`src/rtl/calc_entry_ctrl.sv`:
```
// Keypad-entry sequencer: builds sign/num1/operator/num2 from key events and
// runs the start/done handshake with the ALU, with a timeout into ERR.
module calc_entry_ctrl #(
    parameter int NDIG = 3,
    parameter int TMO  = 255
) (
    input  logic                clk1kHz,
    input  logic                rst,
    input  logic                key_valid,
    input  logic [4:0]          key_code,
    input  logic                alu_done,
    input  logic                alu_err,
    output logic [4*NDIG-1:0]   num1_bcd,
    output logic [2:0]          num1_len,
    output logic                num1_neg,
    output logic [1:0]          op_code,
    output logic                op_valid,
    output logic [4*NDIG-1:0]   num2_bcd,
    output logic [2:0]          num2_len,
    output logic                alu_start,
    output logic [2:0]          state,
    output logic                err
);

    typedef enum logic [2:0] {
        S_SIGN = 3'd0,
        S_NUM1 = 3'd1,
        S_NUM2 = 3'd2,
        S_EXEC = 3'd3,
        S_DONE = 3'd4,
        S_ERR  = 3'd5
    } state_t;

    localparam logic [4:0] K_ADD  = 5'd10;
    localparam logic [4:0] K_SUB  = 5'd11;
    localparam logic [4:0] K_DIV  = 5'd13;
    localparam logic [4:0] K_EQ   = 5'd14;
    localparam logic [4:0] K_CLR  = 5'd15;
    localparam logic [4:0] K_BKSP = 5'd16;

    localparam int          TW      = (TMO > 2) ? $clog2(TMO) : 1;
    localparam logic [2:0]  LEN_MAX = 3'(NDIG);
    localparam logic [TW-1:0] T_LAST = TW'(TMO - 1);

    state_t          state_q;
    logic [TW-1:0]   timer;

    logic       is_digit;
    logic       is_op;
    logic [3:0] digit;

    assign is_digit = key_code < 5'd10;
    assign is_op    = (key_code >= K_ADD) && (key_code <= K_DIV);
    assign digit    = key_code[3:0];
    assign state    = state_q;

    function automatic logic [4*NDIG-1:0] bcd_push(input logic [4*NDIG-1:0] bcd,
                                                   input logic [3:0] d);
        logic [4*NDIG-1:0] r;
        r      = bcd << 4;
        r[3:0] = d;
        return r;
    endfunction

    // NOTE: every register here is written with <= so all updates in a cycle
    // see the pre-edge values; mixing in = would make results order-dependent.
    always_ff @(posedge clk1kHz) begin
        if (rst || (key_valid && key_code == K_CLR)) begin
            state_q   <= S_SIGN;
            num1_bcd  <= '0;
            num1_len  <= '0;
            num1_neg  <= 1'b0;
            op_code   <= '0;
            op_valid  <= 1'b0;
            num2_bcd  <= '0;
            num2_len  <= '0;
            alu_start <= 1'b0;
            err       <= 1'b0;
            timer     <= '0;
        end else begin
            alu_start <= 1'b0;
            case (state_q)
                S_SIGN: if (key_valid) begin
                    if (is_digit) begin
                        num1_bcd <= bcd_push(num1_bcd, digit);
                        num1_len <= num1_len + 3'd1;
                        state_q  <= S_NUM1;
                    end else if (key_code == K_SUB) begin
                        num1_neg <= 1'b1;
                        state_q  <= S_NUM1;
                    end
                end

                S_NUM1: if (key_valid) begin
                    if (is_digit) begin
                        if (num1_len < LEN_MAX) begin
                            num1_bcd <= bcd_push(num1_bcd, digit);
                            num1_len <= num1_len + 3'd1;
                        end
                    end else if (is_op) begin
                        if (num1_len != 3'd0) begin
                            op_code  <= 2'(key_code - K_ADD);
                            op_valid <= 1'b1;
                            state_q  <= S_NUM2;
                        end
                    end else if (key_code == K_BKSP) begin
                        if (num1_len != 3'd0) begin
                            num1_bcd <= num1_bcd >> 4;
                            num1_len <= num1_len - 3'd1;
                        end else begin
                            num1_neg <= 1'b0;
                            state_q  <= S_SIGN;
                        end
                    end
                end

                S_NUM2: if (key_valid) begin
                    if (is_digit) begin
                        if (num2_len < LEN_MAX) begin
                            num2_bcd <= bcd_push(num2_bcd, digit);
                            num2_len <= num2_len + 3'd1;
                        end
                    end else if (key_code == K_EQ) begin
                        if (num2_len != 3'd0) begin
                            alu_start <= 1'b1;
                            timer     <= '0;
                            state_q   <= S_EXEC;
                        end
                    end else if (key_code == K_BKSP) begin
                        if (num2_len != 3'd0) begin
                            num2_bcd <= num2_bcd >> 4;
                            num2_len <= num2_len - 3'd1;
                        end else begin
                            op_valid <= 1'b0;
                            op_code  <= '0;
                            state_q  <= S_NUM1;
                        end
                    end
                end

                // A result arriving on the last timer cycle still counts as done.
                S_EXEC: begin
                    if (alu_done) begin
                        err     <= alu_err;
                        state_q <= alu_err ? S_ERR : S_DONE;
                    end else if (timer == T_LAST) begin
                        err     <= 1'b1;
                        state_q <= S_ERR;
                    end else begin
                        timer <= timer + 1'b1;
                    end
                end

                S_DONE: if (key_valid && (is_digit || key_code == K_SUB)) begin
                    num1_bcd <= '0;
                    num1_len <= '0;
                    num1_neg <= 1'b0;
                    op_code  <= '0;
                    op_valid <= 1'b0;
                    num2_bcd <= '0;
                    num2_len <= '0;
                    state_q  <= S_NUM1;
                    if (is_digit) begin
                        num1_bcd <= bcd_push('0, digit);
                        num1_len <= 3'd1;
                    end else begin
                        num1_neg <= 1'b1;
                    end
                end

                S_ERR: ;

                default: state_q <= S_SIGN;
            endcase
        end
    end

endmodule

```
`config.mk`:
```
export PLATFORM = asap7
export DESIGN_NAME = calc_entry_ctrl
export DESIGN_NICKNAME = d
export VERILOG_FILES = /design/src/rtl/calc_entry_ctrl.sv
export SDC_FILE = /design/constraint.sdc
export NUM_CORES = 1
export LEC_CHECK = 0
export BUFFER_PORTS_ARGS = -buffer_cell BUFx3_ASAP7_75t_R
export CAP_MARGIN = 20
export CORE_UTILIZATION = 52
export CORNER = TC
export DETAILED_ROUTE_END_ITERATION = 10
export GPL_ROUTABILITY_DRIVEN = 0
export GPL_TIMING_DRIVEN = 0
export PLACE_DENSITY = 0.8
export SETUP_SLACK_MARGIN = 40.0
export SKIP_CTS_REPAIR_TIMING = 1
export SLEW_MARGIN = 10
export SYNTH_ARGS = -nofsm -noshare
export SYNTH_HDL_FRONTEND = slang
export SYNTH_SLANG_ARGS = --single-unit
```
`constraint.sdc`:
```
# times in ps, capacitances in fF
create_clock -name clk1kHz -period 330 [get_ports clk1kHz]
set_clock_uncertainty 10 [all_clocks]
set_input_delay 33 -clock clk1kHz [delete_from_list [all_inputs] [get_ports clk1kHz]]
set_output_delay 33 -clock clk1kHz [all_outputs]
set_load 0.5 [all_outputs]
```
; ---- After elaboration in Yosys (flattened, before gate mapping)
; Index checks and enable logic that the tools add are counted.
[classes]
add_sub_neg = 6
n_lt_le_gt_ge = 5
n_eq_ne = 47
n_mux = 101
bitwise = 4
reduce_logical = 21
[op_table]
columns = op, n
row1 = two-way mux 12 bit, 16
row2 = two-way mux 3 bit, 34
row3 = two-way mux 8 bit, 6
row4 = != test 3 bit (second input constant), 16
row5 = != test 2 bit (second input constant), 21
row6 = case mux 12 bit (3 select lines), 1
row7 = two-way mux 1 bit, 25
row8 = case mux 12 bit (2 select lines), 1
row9 = two-way mux 2 bit, 10
row10 = case mux 3 bit (6 select lines), 1
row11 = case mux 8 bit (2 select lines), 1
row12 = equality test 5 x 4 -> 1 bit (second input constant), 3
row13 = AND reduction 15 bit, 1
row14 = AND reduction 7 bit, 2
row15 = nonzero test 3 bit, 4
row16 = AND reduction 11 bit, 1
row17 = AND reduction 10 bit, 1
row18 = case mux 3 bit (3 select lines), 1
row19 = AND reduction 9 bit, 1
row20 = adder 8 x 1 -> 8 bit (second input constant), 1
row21 = equality test 8 bit (second input constant), 1
row22 = adder 3 x 1 -> 3 bit (second input constant), 2
row23 = equality test 3 x 2 -> 1 bit (second input constant), 2
row24 = equality test 3 bit (second input constant), 2
row25 = other kinds (19), 30
[word_totals]
ff_bits = 47
output_inout_bits = 39

; ---- Logic depth before layout (Yosys ltp)
; Gate-level depths: netlist of the first run.
[logic_depth]
word_depth = 7
depth_mapped = 8
ltp_nobuf = 6

; ---- Least setup slack after synthesis of the first run
; Ideal clock, no wire load.
[synth_path]
path_type = register to register
start = register timer[5]
end = register state_q[1], in the netlist state[1]
arrival_ps = 317.1
setup_slack_ps = -3.9
path_stages_with_launch = 7
n_path_buf = 0
synth_period_minus_slack_ps = 333.9
cell_sequence = DFFHQNx1 > OR4x1 > OR5x1 > AND2x2 > OR5x1 > OR4x1 > OA211x2
[synth_between]
elab_chain_cells = 3
[synth_rtl]
columns = item, line
row1 = from (decl), 46  ; logic [TW-1:0] timer;
row2 = from (signal assigned), 150  ; timer <= timer + 1'b1;
row3 = equality test 8 bit, 146  ; end else if (timer == T_LAST) begin
row4 = != test 3 bit (no line), --
row5 = AND reduction 15 bit (no line), --
row6 = to (signal assigned), 145  ; state_q <= alu_err ? S_ERR : S_DONE;
row7 = to (decl), 45  ; state_t state_q;
; No other way between the ends.
; A chain may end at the register's enable or synchronous reset.

; ---- Final worst setup path of the first run
[layout_path]
start = register num1_len[1]
end = register state_q[0], in the netlist state[0]
[layout_between]
elab_chain_cells = 3
[layout_rtl]
columns = item, line
row1 = from (decl), 14  ; output logic [2:0] num1_len,
row2 = from (signal assigned), 86  ; num1_len <= num1_len + 3'd1;
row3 = from (signal assigned), 98  ; num1_len <= num1_len + 3'd1;
row4 = from (signal assigned), 109  ; num1_len <= num1_len - 3'd1;
row5 = nonzero test 3 bit (*), "101, 107"
row6 = != test 3 bit (no line), --
row7 = AND reduction 15 bit (no line) (*), --
; Mark *: on every way between the ends. The rest lies on a longest branch, timed or not.

==> metrics.md, run 1 <==
| Metric | Value |
|---|---|
| Post-route cell area | `55.9 um^2` |
| GRT Overall Usage | `0.0942` |
| Worst setup path startpoint | `num1_len[1]$_SDFFE_PP0P_` |
| Critical path startpoint category | `register` |
| I/O Buffers | `44` |
| Clock buffer count from CTS | `5` |
| Worst VDD drop | `4100 uV` |
| WP data required | `381 ps` |
| CP Max Fanout | `7` |
| Top delay family on crit path | `simple AND/OR/NAND/NOR gates` |
| # diodes | `0` |
| Register area share after synthesis | `0.312` |
| Syn Std Cell Area | `43.9 um^2` |
| Clk pin slew, worst setup/hold paths | `47 ps` |
| GRT overflow | `0` |
| Die height | `11.2 um` |
| CTS tree | `built` |
| Synth Warn # | `1` |
| Global-route wire length before repair | `1.56 mm` |
| Final setup fails | `0` |
| CTS root buf | `BUFx2` |
| Final Hold Vio Count | `0` |
| H-Tree Depth | `2` |
| Die area | `125 um^2` |
| Post-Syn Area per Cell | `0.117 um^2` |
| Layout overhead on the synthesized area | `27.3%` |
| Max cap viols | `0` |
| Largest net degree at the start of global routing | `16` |
| Core Util, Final | `0.688` |
| Critical Path, Cell by Cell | `BUFx6f -> AND3x2 -> OR4x1 -> AO33x2 -> OR5x1 -> BUFx3 -> OA211x2 -> AO21x1` |
| Slew HR | `0.772` |
| Status | `complete, no violations` |
| Peak Freq | `3080 MHz` |
| Final #Nets | `474` |
| Final Max Tran Viols | `0` |
| Routed Antenna Nets | `0` |
| Routed wire length | `1.02 mm` |
| FF-to-FF setup slack | `5 ps` |
| I/O Pins | `49` |
| Number of global-route vias before repair | `3429` |
| CP max-delay cell | `DFFHQNx1` |
| First-iteration detailed-routing DRC count | `109` |
| Pwr/cell area | `14000 mW/mm^2` |
| RSZ-0062 raised after global routing | `true` |
| CP Buf/Inv Count | `2` |
| Distinct cell type count after synthesis | `37` |
| Post-synth top area share | `0.312` |
| Via density | `7.28` |
| Worst skew pair latency | `59 ps` |
| Min-Delay Path Depth | `4` |
| Die extent in x | `11.2 um` |
| Share of cells above drive strength 1 | `0.437` |
| Gate Count Post-Synth | `374` |
| Min-delay worst type | `in2reg` |
| Hold WS | `2.67 ps` |
| Slowest stage delay, CP | `62 ps` |
| Detailed placement HPWL | `720 um` |
| Routed vias | `3868` |
| Reg2reg path depth | `8` |
| Final Critical Period | `325 ps` |
| CTS max path bufs | `2` |
| Period utilization | `0.984` |
| Synth area leaders | `DFFHQNx1, OA211x2, NAND2x1, INVx1, OR3x1` |
| Crit path capture | `state[0]$_SDFFE_PP0P_` |
| FF+latch count, synth | `47` |
| Row count | `33` |
| Reg2Reg Capture Point | `state[0]$_SDFFE_PP0P_` |
| Worst-Margin Slew | `73.0 ps` |
| Core region area | `81.3 um^2` |
| Area of placed instances | `50.1 um^2` |
| Crit end category | `register` |
| Lkg Pwr | `59.6 nW` |
| Synth area leader | `DFFHQNx1` |
| Initial Util | `0.540` |
| WL/cell | `1.92 um` |
| First-pass DRT Iterations | `4` |
| Worst Setup Path Type | `reg2reg` |
| WP data arrival | `376 ps` |
| RR Startpoint | `num1_len[1]$_SDFFE_PP0P_` |
| Syn nets | `384` |
| Drt drc | `0` |
| Crit path depth | `8` |
| # clock sinks | `47` |
-- how the worst min path moves through the flow --
stage,end,startpoint
finish,state[2]$_SDFFE_PP0P_,alu_done
global route,state[2]$_SDFFE_PP0P_,alu_done
CTS,op_code[1]$_SDFFE_PP0P_,rst
detailed placement,op_code[1]$_SDFFE_PP0P_,rst
global placement,op_code[1]$_SDFFE_PP0P_,rst
floorplan,op_code[1]$_SDFFE_PP0P_,rst
-- synthesized netlist by cell type (all sizes together) --
| cell | instances |
|---|---|
| OA21 | 7 |
| OA31 | 1 |
| AND2 | 14 |
| BUF | 26 |
| OR4 | 13 |
| OA211 | 28 |
| AO32 | 8 |
| DFFHQN | 47 |
| NAND2 | 29 |
| AOI22 | 1 |
| AO221 | 7 |
| OAI22 | 1 |
| NOR2 | 8 |
| OR2 | 12 |
| AO21 | 24 |
| OAI21 | 5 |
| AOI21 | 15 |
| XNOR2 | 2 |
| NAND3 | 1 |
| AND4 | 8 |
| OR3 | 25 |
| AO33 | 1 |
| NOR3 | 2 |
| INV | 57 |
| OR5 | 4 |
| AND3 | 22 |
| AO211 | 1 |
| OA22 | 2 |
| AOI211 | 2 |
| AO31 | 1 |
-- layout by cell type, fill, tap and decap left out, types with 2 or more instances in the layout --
master,n
AND2x2,11
AND2x4,3
AND3x1,21
AND4x1,7
AO21x1,24
AO221x1,7
AO32x1,8
AOI211x1,2
AOI21x1,15
BUFx12f,3
BUFx2,25
BUFx3,70
BUFx6f,16
DFFHQNx1,46
INVx1,53
INVx3,2
INVx4,3
NAND2x1,21
NAND2x2,8
NOR2x1,6
NOR2x2,2
NOR3x1,2
OA211x2,28
OA21x2,7
OA22x2,2
OAI21x1,5
OR2x2,11
OR3x1,25
OR4x1,13
OR5x1,4
-- flip-flops by register name, summed over array words and instances, names as in the netlist --
register / flops
num1_len: 3
state: 3
err: 1
num2_bcd: 12
num1_neg: 1
op_valid: 1
num2_len: 3
num1_bcd: 12
op_code: 2
alu_start: 1
timer: 8
-- per-stage QoR --
step / TNS [ps] / power (mW) / std cells / setup WS [ps]
finish: 0 / 0.786 / 531 / 5.24
global route: -2.93 / 0.810 / 531 / -2.02
CTS: -22.7 / 0.686 / 492 / -19.4
detailed placement: -11.6 / 0.602 / 484 / -11.6
global placement: -10.0 / 0.599 / 484 / -10.0
floorplan: 0 / 0.526 / 374 / 1.67
-- logic make-up after synthesis --
logic type,Yosys count,synth area share
and+or+nand+nor,138,0.291
AOI/OAI and AO/OA,104,0.276
buffers and inverters,83,0.113
DFF,47,0.312
xor gates and xnor gates,2,0.00763
-- cell type report --
class | instances | area, um^2
multi-input combinational | 244 | 26.2
buffer | 26 | 3.03
fill | 429 | 25.4
clock inverter | 2 | 0.175
inverter | 57 | 2.65
tap | 66 | 1.92
clock buffer | 6 | 0.569
timing repair buffer | 83 | 7.67
sequential | 47 | 13.7
-- per-layer routing --
| metal | part of all wire | wire length, um | up-vias | global-route usage |
|---|---|---|---|---|
| M7 | 0 | 0 | - | 0 |
| M5 | 0.025 | 25 | 0 | 0.0226 |
| M1 | - | - | 1494 | - |
| M2 | 0.35 | 359 | 2061 | 0.203 |
| M3 | 0.51 | 524 | 278 | 0.201 |
| M6 | 0 | 0 | 0 | 0 |
| M4 | 0.11 | 108 | 35 | 0.0269 |
-- where the power goes --
group | leakage (nW) | internal (mW) | switching [mW]
Sequential | 10.4 | 0.224 | 0.0210
Combinational | 48.3 | 0.248 | 0.201
Clock | 0.853 | 0.0316 | 0.0599
-- worst reg2reg max path, stage delays in order (launching register included) --
cell and delay [ps]:
DFFHQNx1 62, BUFx6f 24, AND3x2 25, OR4x1 40, AO33x2 42, OR5x1 46, BUFx3 24, OA211x2 32
AO21x1 22
(Power assumes the default switching activity.)
==> run 2, diff against run 1 <==
- ABC_AREA: unset -> 1
- CORE_UTILIZATION: 52 -> 54
- PLACE_DENSITY: 0.8 -> 0.81
==> run 2 against run 1 <==
  * Critical path depth rose by 2
  * Count of clock-buffer cells in the layout did not move
  * Non-clock buffer count rose by 19
  * Via count rose by 8.5%
  * Utilization rose by 0.69 points
  * Clock power fell by 19%
  * Critical path type unchanged
==> metrics.md, run 2 <==
| Metric | Value |
|---|---|
| Status | `complete, no violations` |
| Clock buffer count from CTS | `5` |
| Number of global-route vias before repair | `3771` |
| WP data required | `362 ps` |
| Area of placed instances | `60.0 um^2` |
| Final Max Tran Viols | `0` |
| Total Neg Setup Slack | `0 ps` |
| Routed Antenna Nets | `0` |
| Critical Path, Cell by Cell | `BUFx6f -> NAND2x2 -> NOR2x2 -> NAND2x2 -> AO21x1 -> NAND2x2 -> NOR2x2 -> BUFx3 -> NAND2x1 -> AOI21x1` |
| Register area share after synthesis | `0.255` |
| Reg power frac | `0.488` |
| Crit end category | `register` |
| Post-Syn Area per Cell | `0.117 um^2` |
| Distinct cell type count after synthesis | `31` |
| CTS root buf | `BUFx2` |
| CP max-delay cell | `DFFHQNx2` |
| CP most frequent cell | `NAND2x2` |
| Worst VDD drop | `2850 uV` |
| Total internal power | `0.240 mW` |
| Final setup fails | `0` |
| Switching pwr | `0.120 mW` |
| WP data arrival | `351 ps` |
| RSZ-0062 raised after global routing | `true` |
| Final #Nets | `580` |
| Core region area | `96.6 um^2` |
| Post-route cell area | `67.1 um^2` |
| First-iteration detailed-routing DRC count | `60` |
| Final Critical Period | `319 ps` |
| Syn nets | `468` |
| Gate Count Post-Synth | `458` |
| Syn Std Cell Area | `53.7 um^2` |
| Die extent in x | `12.0 um` |
| I/O Pins | `49` |
| Final Hold Vio Count | `0` |
| H-Tree Depth | `2` |
| Max cap viols | `0` |
| CTS max path bufs | `2` |
| # clock sinks | `47` |
| Routed wire length | `1.12 mm` |
| Via density | `6.53` |
| FF+latch count, synth | `47` |
| Top Registers | `num1_bcd (12), num2_bcd (12), timer (8)` |
| Row count | `36` |
| Final Worst Setup Slack | `11.3 ps` |
| Worst-Margin Slew | `69.9 ps` |
| # diodes | `0` |
| Initial Util | `0.556` |
| I/O Buffers | `44` |
| WL/cell | `1.74 um` |
| Worst skew pair latency | `60 ps` |
| Global-route wire length before repair | `1.71 mm` |
| Clk pwr share | `0.206` |
| Switching Fraction | `0.333` |
| Drt drc | `0` |
| Synth area leaders | `DFFHQNx1, AOI21x1, OAI21x1, NAND2x1, NAND2x2` |
| Lkg Pwr | `73.6 nW` |
| Commonest non-fill, non-tap cell in the layout | `BUFx3` |
| Layout overhead on the synthesized area | `24.9%` |
| Pwr/cell area | `5360 mW/mm^2` |
| Clk pin slew, worst setup/hold paths | `43 ps` |
| Die height | `12.0 um` |
| Post-synth top area share | `0.255` |
| Synth Warn # | `1` |
| Detailed placement HPWL | `795 um` |
| Largest net degree at the start of global routing | `14` |
| Comb pwr share | `0.305` |
| Share of cells above drive strength 1 | `0.404` |
| GRT overflow | `0` |
| Synth area leader | `DFFHQNx1` |
| Period utilization | `0.966` |
| Critical path startpoint category | `register` |
| Worst Setup Path Type | `reg2reg` |
| Pre-CTS setup slack | `-6.57 ps` |
| CTS tree | `built` |
| CP Max Fanout | `7` |
| Post-synth top flop | `DFFHQNx1` |
| Peak Freq | `3140 MHz` |
| Die area | `143 um^2` |
| Slowest stage delay, CP | `77 ps` |
| Async S/R FF share, synth | `0` |
| GRT Overall Usage | `0.0875` |
| Routed vias | `4195` |
| Post-synth top cells | `INVx1, AOI21x1, DFFHQNx1, OAI21x1, NAND2x1` |
| Count leader, synth | `INVx1` |
| Core Util, Final | `0.695` |
| Slew HR | `0.781` |
| First-pass DRT Iterations | `3` |
| Min-delay worst type | `in2reg` |
| Most frequent cells in the layout | `BUFx3, INVx1, AOI21x1` |
==> run 2: cell types whose count changed in the layout (fill, tap and decap cells not counted), moves of 12 or more <==
cell     change
NAND2x2     +21
BUFx3       +24
OR4x1       -12
INVx1       +12
OAI21x1     +42
NAND2x1     +17
AOI21x1     +37
OA211x2     -24
OR3x1       -21
OA21x2      +17
NOR2x1      +26
==> run 2: area by class of cell <==
type                    count  area (um^2)
repair buffers            105         9.78
inverters                  78         3.73
well taps                  72         2.10
clock buffers               6        0.437
fillers                   487         29.5
multi-input cells         310         34.6
flip-flops and latches     47         13.7
clock inverters             1       0.0729
plain buffers              23         2.65
==> run 2: metal layers <==
metal  routed length (um)  share of wire  global-route usage  up-vias
M7                      0              0                   0        -
M6                      0              0                   0        0
M5                     29          0.026              0.0245        0
M4                     80          0.072              0.0213       32
M3                    577           0.52               0.183      203
M2                    430           0.38               0.194     2261
M1                      -              -                   -     1699
==> run 2: kinds of logic (layout without fill, tap and decap cells) <==
kind of cell    after synthesis  after routing  synth area share
compound gates              156            156             0.322
xor+xnor                      2              2           0.00597
simple gates                152            152             0.304
flops                        47             47             0.255
buf+inv                     101            213             0.112
==> run 2: power groups by stage <==
| stage | clock (mW) | combinational (mW) | sequential (mW) |
|---|---|---|---|
| 2_1_floorplan | 0 | 0.0771 | 0.184 |
| 3_3_place_gp | 0 | 0.0906 | 0.184 |
| 3_5_place_dp | 0 | 0.0913 | 0.184 |
| 4_1_cts | 0.0749 | 0.0914 | 0.176 |
| 5_1_grt | 0.0807 | 0.114 | 0.176 |
| 6_report | 0.0743 | 0.110 | 0.176 |
==> run 2: stage by stage <==
| stage | power (mW) | hold WS, ps | std cells |
|---|---|---|---|
| after floorplan | 0.261 | 35.2 | 458 |
| final | 0.360 | 3.56 | 642 |
| after global routing | 0.370 | 0.885 | 642 |
| after CTS | 0.342 | -8.46 | 581 |
| after detailed placement | 0.275 | 56.3 | 574 |
| after global placement | 0.275 | 55.9 | 574 |
==> run 2: final timing paths <==
| path | endpoint | startpoint | slack [ps] | depth (start not counted) |
|---|---|---|---|---|
| worst max-delay path | num1_len[2]$_SDFFE_PP0P_ | state[2]$_SDFFE_PP0P_ | 11 | 10 |
| worst max register to register | num1_len[2]$_SDFFE_PP0P_ | state[2]$_SDFFE_PP0P_ | 11 | 10 |
| worst min register to register | num1_bcd[5]$_SDFFE_PP0P_ | num1_bcd[9]$_SDFFE_PP0P_ | 54 | 3 |
| worst min-delay path | timer[0]$_SDFFE_PP0P_ | rst | 4 | 5 |
==> run 2: worst max-delay path: cells and delay by family, from the launching register on <==
| kind | cells | cell delay [ps] |
|---|---|---|
| buffers and inverters | 2 | 51 |
| AOI/OAI and AO/OA | 2 | 38 |
| and+or+nand+nor | 6 | 122 |
| DFF | 1 | 77 |
